<file path="config.mk">
export PLATFORM = asap7
export DESIGN_NAME = vga_stream_gen
export DESIGN_NICKNAME = d
export VERILOG_FILES = /design/src/rtl/vga_stream_gen.sv
export SDC_FILE = /design/constraint.sdc
export NUM_CORES = 1
export LEC_CHECK = 0
export CAP_MARGIN = 20
export CORE_AREA = 1 1 10 12
export CORNER = WC
export DETAILED_ROUTE_END_ITERATION = 12
export DIE_AREA = 0 0 11 13
export DONT_BUFFER_PORTS = 1
export PLACE_DENSITY = 0.77
export REMOVE_ABC_BUFFERS = 1
export SYNTH_ARGS = -nofsm -noshare
export SYNTH_HDL_FRONTEND = slang
export SYNTH_SLANG_ARGS = --single-unit
</file>
<file path="constraint.sdc">
# times in ps, capacitances in fF
create_clock -name clk_pixel -period 710 [get_ports clk_pixel]
set_input_delay 106.5 -clock clk_pixel [delete_from_list [all_inputs] [get_ports clk_pixel]]
set_output_delay 106.5 -clock clk_pixel [all_outputs]
set_load 1 [all_outputs]
</file>
<file path="src/rtl/vga_stream_gen.sv">
// Video timing generator and pixel serialiser: pulls packed pixel words over valid/ready,
// expands RGB332/RGB565 to 8-bit RGB, and produces registered syncs, blank and a frame pulse.
module vga_stream_gen #(
  parameter int C_h_visible  = 640,
  parameter int C_h_front    = 16,
  parameter int C_h_sync     = 96,
  parameter int C_h_back     = 48,
  parameter int C_v_visible  = 480,
  parameter int C_v_front    = 10,
  parameter int C_v_sync     = 2,
  parameter int C_v_back     = 33,
  parameter int C_h_sync_pol = 0,
  parameter int C_v_sync_pol = 0,
  parameter int C_bpp        = 8,
  parameter int C_word_bits  = 32,
  parameter int C_dbl_x      = 0
) (
  input  logic                   clk_pixel,
  input  logic                   reset,
  input  logic                   test_mode,
  input  logic [C_word_bits-1:0] data_in,
  input  logic                   data_valid,
  output logic                   data_ready,
  output logic [7:0]             vga_r,
  output logic [7:0]             vga_g,
  output logic [7:0]             vga_b,
  output logic                   vga_hsync,
  output logic                   vga_vsync,
  output logic                   vga_blank,
  output logic                   frame_start,
  output logic [15:0]            underflow_cnt
);

  localparam int H_TOTAL = C_h_visible + C_h_front + C_h_sync + C_h_back;
  localparam int V_TOTAL = C_v_visible + C_v_front + C_v_sync + C_v_back;
  localparam int PPW     = C_word_bits / C_bpp;
  localparam int BAR_W   = C_h_visible / 8;
  localparam int HW      = $clog2(H_TOTAL + 1);
  localparam int VW      = $clog2(V_TOTAL + 1);
  localparam int PW      = (PPW > 1) ? $clog2(PPW) : 1;
  localparam int BW      = (BAR_W > 1) ? $clog2(BAR_W) : 1;

  localparam logic [HW-1:0] H_VIS  = HW'(C_h_visible);
  localparam logic [HW-1:0] H_LAST = HW'(H_TOTAL - 1);
  localparam logic [HW-1:0] HS_BEG = HW'(C_h_visible + C_h_front);
  localparam logic [HW-1:0] HS_END = HW'(C_h_visible + C_h_front + C_h_sync);
  localparam logic [VW-1:0] V_VIS  = VW'(C_v_visible);
  localparam logic [VW-1:0] V_LAST = VW'(V_TOTAL - 1);
  localparam logic [VW-1:0] VS_BEG = VW'(C_v_visible + C_v_front);
  localparam logic [VW-1:0] VS_END = VW'(C_v_visible + C_v_front + C_v_sync);
  localparam logic [PW-1:0] P_LAST = PW'(PPW - 1);
  localparam logic [BW-1:0] B_LAST = BW'(BAR_W - 1);
  localparam logic          HS_ON  = 1'(C_h_sync_pol);
  localparam logic          VS_ON  = 1'(C_v_sync_pol);

  logic [HW-1:0]          cx;
  logic [VW-1:0]          cy;
  logic                   ph;
  logic [PW-1:0]          pi;
  logic [BW-1:0]          bar_cnt;
  logic [2:0]             bar_idx;
  logic                   tm_q;
  logic                   miss_q;
  logic [C_word_bits-1:0] sh;

  logic                   visible, hs_act, vs_act, tm_line, fetch, ph_last;
  logic [C_bpp-1:0]       pix;
  logic [7:0]             px_r, px_g, px_b;

  // Handshake: a word transfers on any cycle with data_valid && data_ready; data_ready is
  // raised only at the first clock of each word slot, and a missing word is never retried.
  always_comb begin
    visible = (cx < H_VIS) && (cy < V_VIS);
    hs_act  = (cx >= HS_BEG) && (cx < HS_END);
    vs_act  = (cy >= VS_BEG) && (cy < VS_END);
    tm_line = (cx == '0) ? test_mode : tm_q;
    ph_last = (C_dbl_x != 0) ? ph : 1'b1;
    fetch   = !reset && visible && !tm_line && (pi == '0) && !ph;
    pix     = '0;
    if (fetch) begin
      if (data_valid) pix = data_in[C_bpp-1:0];
    end else if (!miss_q) begin
      pix = sh[C_bpp-1:0];
    end
  end

  assign data_ready = fetch;

  if (C_bpp == 16) begin : g_rgb565
    always_comb begin
      px_r = {pix[15:11], pix[15:13]};
      px_g = {pix[10:5], pix[10:9]};
      px_b = {pix[4:0], pix[4:2]};
    end
  end else begin : g_rgb332
    always_comb begin
      px_r = {pix[7:5], pix[7:5], pix[7:6]};
      px_g = {pix[4:2], pix[4:2], pix[4:3]};
      px_b = {4{pix[1:0]}};
    end
  end

  always_ff @(posedge clk_pixel) begin
    if (reset) begin
      cx            <= '0;
      cy            <= '0;
      ph            <= 1'b0;
      pi            <= '0;
      bar_cnt       <= '0;
      bar_idx       <= '0;
      tm_q          <= 1'b0;
      miss_q        <= 1'b0;
      sh            <= '0;
      underflow_cnt <= '0;
      vga_r         <= '0;
      vga_g         <= '0;
      vga_b         <= '0;
      vga_blank     <= 1'b1;
      vga_hsync     <= ~HS_ON;
      vga_vsync     <= ~VS_ON;
      frame_start   <= 1'b0;
    end else begin
      tm_q <= tm_line;
      // Slot and bar counters restart at every line so they stay aligned to cx.
      if (cx == H_LAST) begin
        cx      <= '0;
        cy      <= (cy == V_LAST) ? '0 : cy + 1'b1;
        ph      <= 1'b0;
        pi      <= '0;
        bar_cnt <= '0;
        bar_idx <= '0;
      end else begin
        cx <= cx + 1'b1;
        if (C_dbl_x != 0) ph <= ~ph;
        if (ph_last) pi <= (pi == P_LAST) ? '0 : pi + 1'b1;
        if (bar_cnt == B_LAST) begin
          bar_cnt <= '0;
          bar_idx <= bar_idx + 3'd1;
        end else begin
          bar_cnt <= bar_cnt + 1'b1;
        end
      end

      // Pixel 0 of a fetched word goes straight out, so the register holds the word
      // already advanced when the first pixel lasts only one clock.
      if (fetch) begin
        sh     <= ph_last ? (data_in >> C_bpp) : data_in;
        miss_q <= !data_valid;
        if (!data_valid && underflow_cnt != 16'hFFFF) underflow_cnt <= underflow_cnt + 16'd1;
      end else if (ph_last) begin
        sh <= sh >> C_bpp;
      end

      vga_blank   <= !visible;
      vga_hsync   <= hs_act ? HS_ON : ~HS_ON;
      vga_vsync   <= vs_act ? VS_ON : ~VS_ON;
      frame_start <= (cx == '0) && (cy == '0);
      if (!visible) begin
        vga_r <= '0;
        vga_g <= '0;
        vga_b <= '0;
      end else if (tm_line) begin
        vga_r <= {8{bar_idx[2]}};
        vga_g <= {8{bar_idx[1]}};
        vga_b <= {8{bar_idx[0]}};
      end else begin
        vga_r <= px_r;
        vga_g <= px_g;
        vga_b <= px_b;
      end
    end
  end

endmodule
</file>
==> impl_metrics.xml, run 1 <==
<?xml version="1.0" encoding="UTF-8"?>
<metrics>
  <group name="floorplan">
    <metric name="starting_density_of_the_core" unit="%">58.87</metric>
    <metric name="die_w" unit="µm">11</metric>
    <metric name="die_h" unit="µm">13</metric>
    <metric name="placement_rows" unit="">40</metric>
    <metric name="design.die.area" unit="µm²">143.0</metric>
    <metric name="floorplan.io_pins" unit="">81</metric>
    <metric name="core_area" unit="µm²">96.81</metric>
  </group>
  <group name="placement">
    <metric name="globalplace.congestion" unit="">0.5734</metric>
    <metric name="dp_cells" unit="">474</metric>
    <metric name="port_buffers" unit="">0</metric>
    <metric name="hpwl" unit="µm">646</metric>
  </group>
  <group name="power_and_ir_drop">
    <metric name="power.leakage" unit="nW">695.3</metric>
    <metric name="pwr_density_cell" unit="nW/µm²">3836</metric>
    <metric name="power.switching_fraction" unit="%">22.79</metric>
    <metric name="power.ir.vdd_worst" unit="mV">1.111</metric>
    <metric name="clkPwrFrac" unit="%">33.7</metric>
    <metric name="comb_power_share" unit="%">10.6</metric>
    <metric name="power.sequential.fraction" unit="%">55.7</metric>
    <metric name="switchingPower" unit="W">0.00005034</metric>
    <metric name="internal_power" unit="W">0.0001699</metric>
  </group>
  <group name="route">
    <metric name="routed_wirelength" unit="µm">884</metric>
    <metric name="route.antenna.remaining_nets" unit="">0</metric>
    <metric name="avgViaCountPerCell" unit="">6.935</metric>
    <metric name="route.detailed.wl_per_inst" unit="µm">1.797</metric>
    <metric name="detailedRoute.firstIterationViolations" unit="">73</metric>
    <metric name="m3RoutedLength" unit="µm">425</metric>
    <metric name="m4_wire_length" unit="µm">91</metric>
    <metric name="post-route-drc-count" unit="">0</metric>
    <metric name="detail_route.first_pass.iterations" unit="">3</metric>
    <metric name="wl_m2" unit="µm">309</metric>
    <metric name="num_vias" unit="">3412</metric>
  </group>
  <group name="cts">
    <metric name="post_cts_resized" unit="">0</metric>
    <metric name="cts.reportedPaths.clkPinSlew" unit="ps">37</metric>
    <metric name="worstSkewPairLatency" unit="ps">92</metric>
    <metric name="cts_made_buffers" unit="">9</metric>
    <metric name="cts_tree" unit="">done</metric>
    <metric name="max-clock-path-buffers" unit="">2</metric>
    <metric name="cts-htree-levels" unit="">3</metric>
    <metric name="num_clock_sinks" unit="">86</metric>
    <metric name="cts.root.buffer_cell" unit="">BUFx4_ASAP7_75t_R</metric>
  </group>
  <group name="logic_synthesis">
    <metric name="synth_sequential_area_ratio" unit="%">44.00</metric>
    <metric name="synth_cell_types" unit="">32</metric>
    <metric name="adder_cell_share_of_the_synthesized_area" unit="%">0</metric>
    <metric name="synthDominantCellAreaShare" unit="%">44.00</metric>
    <metric name="yosys.cell_count.top_type" unit="">DFFHQNx1_ASAP7_75t_R</metric>
    <metric name="avgSynthCellArea" unit="µm²">0.1278</metric>
    <metric name="post_synth_main_area_contributors" unit="">DFFHQNx1_ASAP7_75t_R, AND3x1_ASAP7_75t_R, BUFx2_ASAP7_75t_R, NAND2x1_ASAP7_75t_R, AND2x2_ASAP7_75t_R</metric>
    <metric name="ys_ff_latch" unit="">86</metric>
    <metric name="async_reset_ff_share" unit="%">0</metric>
    <metric name="yosys-top-cells-count" unit="">DFFHQNx1_ASAP7_75t_R, BUFx2_ASAP7_75t_R, AND3x1_ASAP7_75t_R, INVx1_ASAP7_75t_R, NAND2x1_ASAP7_75t_R</metric>
    <metric name="simple_gate_share_of_the_synthesized_area" unit="%">30.08</metric>
    <metric name="synth_xor_xnor_area_share" unit="%">3.377</metric>
    <metric name="largest_area_contributor_in_the_synthesized_netlist" unit="">DFFHQNx1_ASAP7_75t_R</metric>
    <metric name="ys.warnings.count" unit="">1</metric>
    <metric name="netlist_instances" unit="">446</metric>
    <metric name="synth-compound-area-share" unit="%">11.28</metric>
    <metric name="syn-cell-area" unit="µm²">56.99</metric>
    <metric name="synth_flop_cell" unit="">DFFHQNx1_ASAP7_75t_R</metric>
    <metric name="largest_family_of_logic_cells_by_synthesized_area" unit="">simple AND/OR/NAND/NOR gates</metric>
  </group>
  <group name="setup_path">
    <metric name="critical_path.startpoint_type" unit="">register</metric>
    <metric name="setup.worst_path.end_class" unit="">output port</metric>
    <metric name="worst-endpoint-required" unit="ps">604</metric>
    <metric name="crit_path_start" unit="">cx[6]</metric>
    <metric name="critical_path.reg2reg.endpoint" unit="">sh[0]</metric>
    <metric name="criticalPathCategory" unit="">register to output port</metric>
    <metric name="timing.reg2reg.setup_slack" unit="ps">116</metric>
    <metric name="peak_fanout_along_the_critical_path" unit="">13</metric>
    <metric name="worstRegToRegCells" unit="">7</metric>
    <metric name="worst_r2r_startpoint" unit="">cx[6]</metric>
    <metric name="critical_path_arrival" unit="ps">504</metric>
  </group>
  <group name="global_routing">
    <metric name="pin_count_of_the_biggest_net_entering_global_routing" unit="">44</metric>
    <metric name="grt_pass1_wl" unit="µm">1432</metric>
    <metric name="grt_pass1_vias" unit="">3243</metric>
    <metric name="grt_overflow_total" unit="">0</metric>
    <metric name="grt_util_all_layers" unit="%">7.708</metric>
  </group>
  <group name="timing">
    <metric name="final.setup_skew" unit="ps">5.500</metric>
    <metric name="slew_headroom" unit="%">34.99</metric>
    <metric name="timing.final.setup_violations" unit="">0</metric>
    <metric name="setup_tns" unit="ps">0</metric>
    <metric name="layout_min_cycle_time" unit="ps">610.8</metric>
    <metric name="hold_viol_final" unit="">0</metric>
    <metric name="worst_slew_pin_slew" unit="ps">208.0</metric>
    <metric name="maxClockFrequency" unit="MHz">1637</metric>
    <metric name="rsz0062_at_grt" unit="">no</metric>
    <metric name="timing_max_transition_violations_final" unit="">0</metric>
    <metric name="fin_crit_sh" unit="%">86.03</metric>
  </group>
  <group name="final_layout">
    <metric name="finish.net_count" unit="">444</metric>
    <metric name="drive_above_1_share" unit="%">25.24</metric>
    <metric name="areaGrowthSynthToFinish" unit="%">1.049</metric>
    <metric name="antenna_cells" unit="">0</metric>
    <metric name="finalNonFillerCells" unit="">492</metric>
    <metric name="layout.filler_cells" unit="">492</metric>
  </group>
  <group name="hold_path">
    <metric name="min_delay_path_class" unit="">primary input to register</metric>
    <metric name="min_path_cells" unit="">1</metric>
    <metric name="worst_hold_startpoint" unit="">data_in[27]</metric>
    <metric name="endpoint_of_the_worst_hold_path" unit="">sh[19]</metric>
  </group>
  <group name="run_status">
    <metric name="status" unit="">completed</metric>
  </group>
  <group name="flow_run">
    <metric name="maxCapViolCount" unit="">0</metric>
  </group>
</metrics>
==> worst max-delay path, stage by stage, from the launching register on <==
cell	delay (ps)
DFFHQNx1_ASAP7_75t_R	122
AND3x1_ASAP7_75t_R	62
AND5x1_ASAP7_75t_R	79
OA21x2_ASAP7_75t_R	72
NAND2x1_ASAP7_75t_R	41
INVx1_ASAP7_75t_R	33
==> metal layers <==
metal	track usage [%]	vias to the layer above	part of all wire (%)
M5	4.153	0	6.4
M3	15.24	195	48
M7	0	-	0
M2	14.95	1769	35
M4	3.666	60	10
M6	0	0	0
M1	-	1388	-
==> power by group through the flow <==
stage	logic, W	registers (W)	clock network (W)
global placement	0.0000230	0.000128	0
global route	0.0000250	0.000123	0.0000782
detailed placement	0.0000234	0.000128	0
CTS	0.0000234	0.000123	0.0000753
finish	0.0000235	0.000123	0.0000744
floorplan	0.0000212	0.000127	0
==> layout by cell type (no fill, tap or decap), types with 2 or more instances in the layout <==
master                 n
DFFHQNx1_ASAP7_75t_R  86
AND3x1_ASAP7_75t_R    52
INVx1_ASAP7_75t_R     51
NAND2x1_ASAP7_75t_R   29
AND2x2_ASAP7_75t_R    26
OR3x1_ASAP7_75t_R     21
OA211x2_ASAP7_75t_R   19
AO21x1_ASAP7_75t_R    12
OR2x2_ASAP7_75t_R     11
OAI21x1_ASAP7_75t_R   11
XOR2x2_ASAP7_75t_R     9
BUFx4_ASAP7_75t_R      9
AOI21x1_ASAP7_75t_R    8
NOR2x1_ASAP7_75t_R     7
OR4x1_ASAP7_75t_R      6
AND5x1_ASAP7_75t_R     6
AND4x1_ASAP7_75t_R     6
OA21x2_ASAP7_75t_R     6
OR5x1_ASAP7_75t_R      6
BUFx2_ASAP7_75t_R      6
BUFx10_ASAP7_75t_R     4
NAND3x1_ASAP7_75t_R    3
XNOR2x2_ASAP7_75t_R    3
AND3x2_ASAP7_75t_R     3
OR5x2_ASAP7_75t_R      2
NOR3x1_ASAP7_75t_R     2
==> final cells by class <==
type | instances | area (µm²) | area share, %
Multi-Input combinational cell | 253 | 25.50 | 44.28
Sequential cell | 86 | 25.08 | 43.54
Clock inverter | 1 | 0.07290 | 0.1266
Clock buffer | 14 | 1.852 | 3.215
Tap cell | 80 | 2.333 | 4.051
Timing Repair Buffer | 6 | 0.4374 | 0.7595
Inverter | 52 | 2.318 | 4.025
==> sequential cells by signal, summed over array words and instances, names as in the netlist <==
name,flops
vga_r,3
bar_idx,3
vga_g,3
vga_b,2
pi,2
cy,10
vga_vsync,1
vga_blank,1
cx,10
vga_hsync,1
tm_q,1
miss_q,1
underflow_cnt,16
bar_cnt,7
sh,24
frame_start,1
==> per-stage QoR <==
| stage | hold WS (ps) | total power, W | setup WS, ps | instance area, µm² | util [%] |
|---|---|---|---|---|---|
| final | 6.642 | 0.0002209 | 99.17 | 57.59 | 59.49 |
| after global routing | 0.5337 | 0.0002263 | 81.01 | 57.59 | 59.49 |
| after CTS | 4.102 | 0.0002217 | 100.1 | 57.37 | 59.26 |
| after detailed placement | 90.47 | 0.0001510 | 120.3 | 55.45 | 57.27 |
| after global placement | 89.83 | 0.0001505 | 125.1 | 55.45 | 57.27 |
| after floorplan | 84.26 | 0.0001485 | 34.02 | 52.90 | - |
==> cell families after synthesis <==
kind of cell           count (synthesis)
AND/OR/NAND/NOR                      183
buffers and inverters                107
flip-flops                            86
AO/OA/AOI/OAI                         58
XOR/XNOR                              12
==> worst max-delay path by stage <==
stage | to | slack, ps | cells past startpoint
after floorplan | underflow_cnt[15] | 34 | 7
after global placement | cy[8] | 125 | 6
after detailed placement | cy[8] | 120 | 6
after CTS | data_ready | 100 | 5
after global routing | data_ready | 81 | 5
final | data_ready | 99 | 5
==> timing repair <==
item / 4_1_cts / 5_1_grt
hold buffers: 0 / 3
setup buffers: 0 / 0
endpoints found under the hold margin: 0 / 3
Note: power is estimated with default switching activity, not from simulation.
==> run 2: changes to the inputs <==
--- a/config.mk
+++ b/config.mk
@@ -5,7 +5,6 @@
 export SDC_FILE = /design/constraint.sdc
 export NUM_CORES = 1
 export LEC_CHECK = 0
-export CAP_MARGIN = 20
 export CORE_AREA = 1 1 10 12
 export CORNER = WC
 export DETAILED_ROUTE_END_ITERATION = 12
@@ -13,6 +12,7 @@
 export DONT_BUFFER_PORTS = 1
 export PLACE_DENSITY = 0.77
 export REMOVE_ABC_BUFFERS = 1
+export SKIP_LAST_GASP = 1
 export SYNTH_ARGS = -nofsm -noshare
 export SYNTH_HDL_FRONTEND = slang
 export SYNTH_SLANG_ARGS = --single-unit
==> constraint.sdc (replaced) <==
# times in ps, capacitances in fF
create_clock -name clk_pixel -period 710 [get_ports clk_pixel]
set_input_delay 35.5 -clock clk_pixel [delete_from_list [all_inputs] [get_ports clk_pixel]]
set_output_delay 35.5 -clock clk_pixel [all_outputs]
set_load 1 [all_outputs]
==> run 2 against run 1 <==
Final cell count is 13% higher. Clock power is 3% higher. Combinational power is 25% higher. Count of clock-buffer cells in the layout is 1 higher. Critical endpoint is now sh[4]. Largest cell class unchanged.
==> impl_metrics.xml, run 2 (synthesized netlist as in run 1, its figures left out) <==
<?xml version="1.0" encoding="UTF-8"?>
<metrics>
  <group name="timing">
    <metric name="layout_min_cycle_time" unit="ps">623.3</metric>
    <metric name="fin_crit_sh" unit="%">87.78</metric>
    <metric name="worst_slew_pin_slew" unit="ps">204.5</metric>
    <metric name="setup_tns" unit="ps">0</metric>
    <metric name="timing_max_transition_violations_final" unit="">0</metric>
    <metric name="maxClockFrequency" unit="MHz">1604</metric>
    <metric name="slew_headroom" unit="%">36.09</metric>
    <metric name="timing.final.setup_violations" unit="">0</metric>
    <metric name="hold_viol_final" unit="">0</metric>
    <metric name="rsz0062_at_grt" unit="">no</metric>
    <metric name="final.setup_skew" unit="ps">6.392</metric>
  </group>
  <group name="flow_run">
    <metric name="maxCapViolCount" unit="">0</metric>
  </group>
  <group name="route">
    <metric name="post-route-drc-count" unit="">0</metric>
    <metric name="routed_wirelength" unit="µm">944</metric>
    <metric name="route.antenna.remaining_nets" unit="">0</metric>
    <metric name="detail_route.first_pass.iterations" unit="">3</metric>
    <metric name="detailedRoute.firstIterationViolations" unit="">89</metric>
    <metric name="avgViaCountPerCell" unit="">6.730</metric>
    <metric name="route.detailed.wl_per_inst" unit="µm">1.701</metric>
    <metric name="num_vias" unit="">3735</metric>
  </group>
  <group name="global_routing">
    <metric name="grt_util_all_layers" unit="%">8.297</metric>
    <metric name="pin_count_of_the_biggest_net_entering_global_routing" unit="">45</metric>
    <metric name="grt_pass1_vias" unit="">3582</metric>
    <metric name="grt_pass1_wl" unit="µm">1537</metric>
    <metric name="grt_overflow_total" unit="">0</metric>
  </group>
  <group name="cts">
    <metric name="post_cts_resized" unit="">0</metric>
    <metric name="cts.root.buffer_cell" unit="">BUFx4_ASAP7_75t_R</metric>
    <metric name="cts_tree" unit="">done</metric>
    <metric name="cts.reportedPaths.clkPinSlew" unit="ps">38</metric>
    <metric name="cts_made_buffers" unit="">9</metric>
    <metric name="cts_setup_buffers" unit="">0</metric>
    <metric name="cts-htree-levels" unit="">3</metric>
    <metric name="worstSkewPairLatency" unit="ps">93</metric>
    <metric name="num_clock_sinks" unit="">86</metric>
    <metric name="max-clock-path-buffers" unit="">2</metric>
  </group>
  <group name="placement">
    <metric name="hpwl" unit="µm">624.6</metric>
    <metric name="port_buffers" unit="">0</metric>
    <metric name="postPlaceCellArea" unit="µm²">55.45</metric>
    <metric name="globalplace.congestion" unit="">0.5774</metric>
  </group>
  <group name="setup_path">
    <metric name="critical_path.startpoint_type" unit="">register</metric>
    <metric name="worst-endpoint-required" unit="ps">785</metric>
    <metric name="peak_fanout_along_the_critical_path" unit="">29</metric>
    <metric name="critical_path_arrival" unit="ps">698</metric>
    <metric name="criticalPathCategory" unit="">register to register</metric>
    <metric name="setup.worst_path.end_class" unit="">register</metric>
  </group>
  <group name="final_layout">
    <metric name="layout.filler_cells" unit="">476</metric>
    <metric name="drive_above_1_share" unit="%">35.16</metric>
    <metric name="finish.net_count" unit="">506</metric>
    <metric name="reg.largest.list" unit="">sh: 24 flops, underflow_cnt: 16 flops</metric>
    <metric name="total_area_of_multi_input_combinational_cells" unit="µm²">25.50</metric>
    <metric name="areaGrowthSynthToFinish" unit="%">9.133</metric>
    <metric name="largest_register_ffs" unit="">24</metric>
    <metric name="antenna_cells" unit="">0</metric>
    <metric name="ff_latch_area" unit="µm²">25.08</metric>
    <metric name="final_cell_mix" unit="">DFFHQNx1_ASAP7_75t_R, BUFx2_ASAP7_75t_R, AND3x1_ASAP7_75t_R, INVx1_ASAP7_75t_R, NAND2x1_ASAP7_75t_R</metric>
    <metric name="design_area" unit="µm²">62.20</metric>
    <metric name="largest-register" unit="">sh</metric>
    <metric name="mostFrequentLayoutCell" unit="">DFFHQNx1_ASAP7_75t_R</metric>
  </group>
  <group name="floorplan">
    <metric name="design.die.area" unit="µm²">143.0</metric>
    <metric name="core_area" unit="µm²">96.81</metric>
    <metric name="die_w" unit="µm">11</metric>
    <metric name="floorplan.io_pins" unit="">81</metric>
    <metric name="placement_rows" unit="">40</metric>
    <metric name="die_h" unit="µm">13</metric>
    <metric name="starting_density_of_the_core" unit="%">58.87</metric>
  </group>
  <group name="power_and_ir_drop">
    <metric name="switchingPower" unit="W">0.00005272</metric>
    <metric name="pwr_density_cell" unit="nW/µm²">3675</metric>
    <metric name="comb_power_share" unit="%">12.8</metric>
    <metric name="power.sequential.fraction" unit="%">53.8</metric>
    <metric name="power.switching_fraction" unit="%">23.06</metric>
    <metric name="power.leakage" unit="nW">777.3</metric>
    <metric name="clkPwrFrac" unit="%">33.4</metric>
    <metric name="power.ir.vdd_worst" unit="mV">1.162</metric>
    <metric name="internal_power" unit="W">0.0001751</metric>
  </group>
  <group name="hold_path">
    <metric name="min_delay_path_class" unit="">primary input to register</metric>
  </group>
  <group name="run_status">
    <metric name="status" unit="">completed</metric>
  </group>
</metrics>
## run 2: routing by layer
metal	vias to the layer above	GRT usage, %	wire (µm)
M7	-	0	0
M6	0	0	0
M5	0	4.300	54
M4	67	4.142	103
M3	235	16.35	452
M2	1920	16.13	333
M1	1513	-	-
## run 2: power groups by stage
stage                     clock network [W]  logic (W)  registers (W)
after floorplan                           0  0.0000212       0.000127
after global placement                    0  0.0000228       0.000128
after detailed placement                  0  0.0000232       0.000128
after CTS                         0.0000771  0.0000286       0.000123
after global routing              0.0000804  0.0000309       0.000123
final                             0.0000763  0.0000293       0.000123
## run 2: area by class of cell
class | count | share of cell area [%]
tap | 80 | 3.751
clock inverter | 1 | 0.1172
inverter | 52 | 3.727
sequential | 86 | 40.32
clock buffer | 15 | 3.118
multi-input combinational | 253 | 41.00
timing repair buffer | 68 | 7.970
## run 2: critical path, stage by stage (launching register included)
cell                  delay, ps
DFFHQNx1_ASAP7_75t_R        121
AND3x1_ASAP7_75t_R           62
AND5x1_ASAP7_75t_R           73
OA21x2_ASAP7_75t_R           69
NAND2x1_ASAP7_75t_R          60
BUFx2_ASAP7_75t_R           103
NAND2x1_ASAP7_75t_R          36
OA211x2_ASAP7_75t_R          45
BUFx2_ASAP7_75t_R            28
## run 2: per-stage QoR
| step | total power [W] | hold WS, ps | util (%) | setup WS, ps | instances |
|---|---|---|---|---|---|
| 5_1_grt | 0.0002345 | -0.2305 | 64.25 | 66.86 | 555 |
| 6_report | 0.0002286 | 6.273 | 64.25 | 86.73 | 555 |
| 3_5_place_dp | 0.0001508 | 35.62 | 57.27 | 120.7 | 474 |
| 3_3_place_gp | 0.0001504 | 35.14 | 57.27 | 126.0 | 474 |
| 2_1_floorplan | 0.0001485 | 32.03 | - | 48.02 | 391 |
| 4_1_cts | 0.0002287 | 2.246 | 63.80 | 97.13 | 549 |
## run 2: what timing repair did
action                     in CTS  in global routing
hold endpoints to repair       56                  5
hold buffers                   59                  6
setup endpoints to repair       0                  0
## run 2: worst paths after layout
| path | slack, ps | cells past startpoint | end | from |
|---|---|---|---|---|
| worst max-delay path | 87 | 8 | sh[4] | cx[6] |
| worst min-delay path | 6 | 3 | vga_g[5] | data_valid |
| worst max register to register | 87 | 8 | sh[4] | cx[6] |
| worst min register to register | 98 | 2 | bar_cnt[3] | bar_cnt[3] |
==> run 3: changes to the inputs <==
--- a/config.mk
+++ b/config.mk
@@ -10,7 +10,7 @@
 export DETAILED_ROUTE_END_ITERATION = 12
 export DIE_AREA = 0 0 11 13
 export DONT_BUFFER_PORTS = 1
-export PLACE_DENSITY = 0.77
+export PLACE_DENSITY = 0.82
 export REMOVE_ABC_BUFFERS = 1
 export SKIP_LAST_GASP = 1
 export SYNTH_ARGS = -nofsm -noshare
==> run 3 against run 2 <==
Maximum frequency rose by 0.39%. Die area is the same. Final cell count fell by 0.90%. Clock skew decreased by 0.37 ps. Final area down 0.68%. Sequential share of layout area up 0.28 points. Count of clock-buffer cells in the layout down 4. Via count up 0.24%. Non-clock buffer count down 4. Clock power down 3.3%. Critical endpoint is now sh[14]. Largest cell class unchanged. Largest power group unchanged.
==> impl_metrics.xml, run 3 (synthesized netlist as in run 1, its figures left out) <==
<?xml version="1.0" encoding="UTF-8"?>
<metrics>
  <group name="run_status">
    <metric name="status" unit="">completed</metric>
  </group>
  <group name="global_routing">
    <metric name="pin_count_of_the_biggest_net_entering_global_routing" unit="">45</metric>
    <metric name="grt_overflow_total" unit="">0</metric>
    <metric name="grt_util_all_layers" unit="%">8.514</metric>
    <metric name="grt_pass1_vias" unit="">3592</metric>
    <metric name="grt_pass1_wl" unit="µm">1568</metric>
  </group>
  <group name="final_layout">
    <metric name="largest_register_ffs" unit="">24</metric>
    <metric name="areaGrowthSynthToFinish" unit="%">8.391</metric>
    <metric name="antenna_cells" unit="">0</metric>
    <metric name="largest-register" unit="">sh</metric>
    <metric name="design_area" unit="µm²">61.78</metric>
    <metric name="finalNonFillerCells" unit="">550</metric>
    <metric name="reg.largest.list" unit="">sh: 24 flops, underflow_cnt: 16 flops</metric>
    <metric name="drive_above_1_share" unit="%">34.47</metric>
    <metric name="mostFrequentLayoutCell" unit="">DFFHQNx1_ASAP7_75t_R</metric>
    <metric name="final_cell_mix" unit="">DFFHQNx1_ASAP7_75t_R, BUFx2_ASAP7_75t_R, AND3x1_ASAP7_75t_R, INVx1_ASAP7_75t_R, NAND2x1_ASAP7_75t_R</metric>
    <metric name="finish.net_count" unit="">502</metric>
  </group>
  <group name="route">
    <metric name="route.antenna.remaining_nets" unit="">0</metric>
    <metric name="detailedRoute.firstIterationViolations" unit="">137</metric>
    <metric name="route.detailed.wl_per_inst" unit="µm">1.762</metric>
    <metric name="num_vias" unit="">3744</metric>
    <metric name="detail_route.first_pass.iterations" unit="">4</metric>
    <metric name="routed_wirelength" unit="µm">969</metric>
    <metric name="post-route-drc-count" unit="">0</metric>
    <metric name="avgViaCountPerCell" unit="">6.807</metric>
  </group>
  <group name="timing">
    <metric name="timing.final.setup_violations" unit="">0</metric>
    <metric name="fin_crit_sh" unit="%">87.45</metric>
    <metric name="hold_viol_final" unit="">0</metric>
    <metric name="timing_max_transition_violations_final" unit="">0</metric>
    <metric name="worst_slew_pin_slew" unit="ps">207.7</metric>
    <metric name="final.setup_skew" unit="ps">6.018</metric>
    <metric name="rsz0062_at_grt" unit="">no</metric>
    <metric name="setup_tns" unit="ps">0</metric>
    <metric name="setup_ws" unit="ps">89.13</metric>
    <metric name="layout_min_cycle_time" unit="ps">620.9</metric>
    <metric name="slew_headroom" unit="%">35.09</metric>
    <metric name="maxClockFrequency" unit="MHz">1611</metric>
  </group>
  <group name="cts">
    <metric name="cts_setup_buffers" unit="">0</metric>
    <metric name="cts_tree" unit="">done</metric>
    <metric name="worstSkewPairLatency" unit="ps">93</metric>
    <metric name="max-clock-path-buffers" unit="">2</metric>
    <metric name="num_clock_sinks" unit="">86</metric>
    <metric name="post_cts_resized" unit="">0</metric>
    <metric name="cts-htree-levels" unit="">3</metric>
    <metric name="cts.root.buffer_cell" unit="">BUFx4_ASAP7_75t_R</metric>
    <metric name="cts.reportedPaths.clkPinSlew" unit="ps">40</metric>
    <metric name="cts_made_buffers" unit="">9</metric>
  </group>
  <group name="placement">
    <metric name="postPlaceCellArea" unit="µm²">55.37</metric>
    <metric name="globalplace.congestion" unit="">0.5499</metric>
    <metric name="dp_cells" unit="">473</metric>
    <metric name="hpwl" unit="µm">653.6</metric>
    <metric name="preCtsSetupSlack" unit="ps">121.8</metric>
    <metric name="port_buffers" unit="">0</metric>
  </group>
  <group name="setup_path">
    <metric name="timing.reg2reg.setup_slack" unit="ps">89</metric>
    <metric name="setup.worst_path.end_class" unit="">register</metric>
    <metric name="crit_path_cell_count" unit="">8</metric>
    <metric name="worst_path_dominant_cell_family" unit="">simple AND/OR/NAND/NOR gates</metric>
    <metric name="critical_path_arrival" unit="ps">697</metric>
    <metric name="criticalPathCategory" unit="">register to register</metric>
    <metric name="worst-endpoint-required" unit="ps">786</metric>
    <metric name="critical_path.startpoint_type" unit="">register</metric>
    <metric name="critical_path.reg2reg.endpoint" unit="">sh[14]</metric>
    <metric name="delay_contributed_by_the_slowest_stage_of_the_critical_path" unit="ps">106</metric>
    <metric name="peak_fanout_along_the_critical_path" unit="">32</metric>
    <metric name="slowest_stage" unit="">BUFx2_ASAP7_75t_R</metric>
    <metric name="crit_buf_inv" unit="">2</metric>
    <metric name="path_cells" unit="">OR2x2 &gt; AND5x1 &gt; AND3x1 &gt; NAND2x1 &gt; BUFx2 &gt; NAND2x1 &gt; OA211x2 &gt; BUFx2</metric>
    <metric name="worstRegToRegCells" unit="">8</metric>
    <metric name="worst_r2r_startpoint" unit="">cx[8]</metric>
  </group>
  <group name="power_and_ir_drop">
    <metric name="pwr_density_cell" unit="nW/µm²">3658</metric>
    <metric name="power.ir.vdd_worst" unit="mV">1.196</metric>
    <metric name="power.leakage" unit="nW">771.4</metric>
  </group>
  <group name="floorplan">
    <metric name="floorplan.io_pins" unit="">81</metric>
    <metric name="die_w" unit="µm">11</metric>
    <metric name="starting_density_of_the_core" unit="%">58.87</metric>
    <metric name="core_area" unit="µm²">96.81</metric>
    <metric name="design.die.area" unit="µm²">143.0</metric>
    <metric name="die_h" unit="µm">13</metric>
    <metric name="placement_rows" unit="">40</metric>
  </group>
  <group name="hold_path">
    <metric name="min_delay_path_class" unit="">primary input to register</metric>
    <metric name="worst_hold_startpoint" unit="">data_valid</metric>
    <metric name="endpoint_of_the_worst_hold_path" unit="">vga_g[5]</metric>
    <metric name="min_path_cells" unit="">3</metric>
  </group>
  <group name="flow_run">
    <metric name="maxCapViolCount" unit="">0</metric>
  </group>
</metrics>
==> run 3: cell count changes in the layout (fill, tap and decap cells not counted) <==
cell	previous run	this run
BUFx2_ASAP7_75t_R	70	64
BUFx4f_ASAP7_75t_R	2	0
INVx3_ASAP7_75t_R	1	3
INVx5_ASAP7_75t_R	0	1
==> run 3: what timing repair did <==
item                                   in CTS  in global routing
endpoints found under the hold margin      56                  2
hold buffers                               59                  3
setup endpoints to repair                   0                  0
==> run 3: final cells by class <==
cell class | instances | area (µm²)
inverter | 52 | 2.318
sequential | 86 | 25.08
clock buffer | 11 | 1.560
fill | 442 | 35.04
multi-input combinational | 253 | 25.50
tap | 80 | 2.333
timing repair buffer | 64 | 4.666
clock inverter | 4 | 0.3208
==> run 3: worst max-delay path by stage <==
stage                         to  startpoint  slack [ps]
2_1_floorplan  underflow_cnt[15]       cx[8]          48
3_3_place_gp               cy[8]       cx[4]         129
3_5_place_dp               cy[8]       cx[0]         122
4_1_cts                   sh[12]       cx[8]         102
5_1_grt                   sh[14]       cx[8]          67
6_report                  sh[14]       cx[8]          89
==> run 3: worst register-to-register path: stages (launching register included) <==
cell and delay (ps):
DFFHQNx1_ASAP7_75t_R 104, OR2x2_ASAP7_75t_R 51, AND5x1_ASAP7_75t_R 71, AND3x1_ASAP7_75t_R 93, NAND2x1_ASAP7_75t_R 58, BUFx2_ASAP7_75t_R 106, NAND2x1_ASAP7_75t_R 47, OA211x2_ASAP7_75t_R 47
BUFx2_ASAP7_75t_R 28
==> run 3: per-stage QoR <==
stage	power (W)	util [%]	hold WS, ps
after floorplan	0.0001485	-	32.03
after global placement	0.0001502	57.20	35.21
after detailed placement	0.0001508	57.20	37.84
after CTS	0.0002253	63.58	2.966
after global routing	0.0002313	63.81	0.2959
final	0.0002260	63.81	5.850
==> run 3: report_power, final <==
group | total [W] | internal (W) | leakage, nW | switching [W]
Combinational | 0.0000293 | 0.0000149 | 510 | 0.0000138
Clock | 0.0000738 | 0.0000357 | 33.9 | 0.0000381
Sequential | 0.000123 | 0.000120 | 227 | 0.00000283
==> run 3: routing by layer <==
layer / up-vias / global-route usage, % / part of all wire, % / wire length (µm)
M3: 231 / 17.81 / 51 / 492
M6: 0 / 0 / 0 / 0
M7: - / 0 / 0 / 0
M1: 1504 / - / - / -
M5: 0 / 3.800 / 4.2 / 41
M2: 1954 / 16.84 / 33 / 324
M4: 55 / 3.191 / 11 / 111
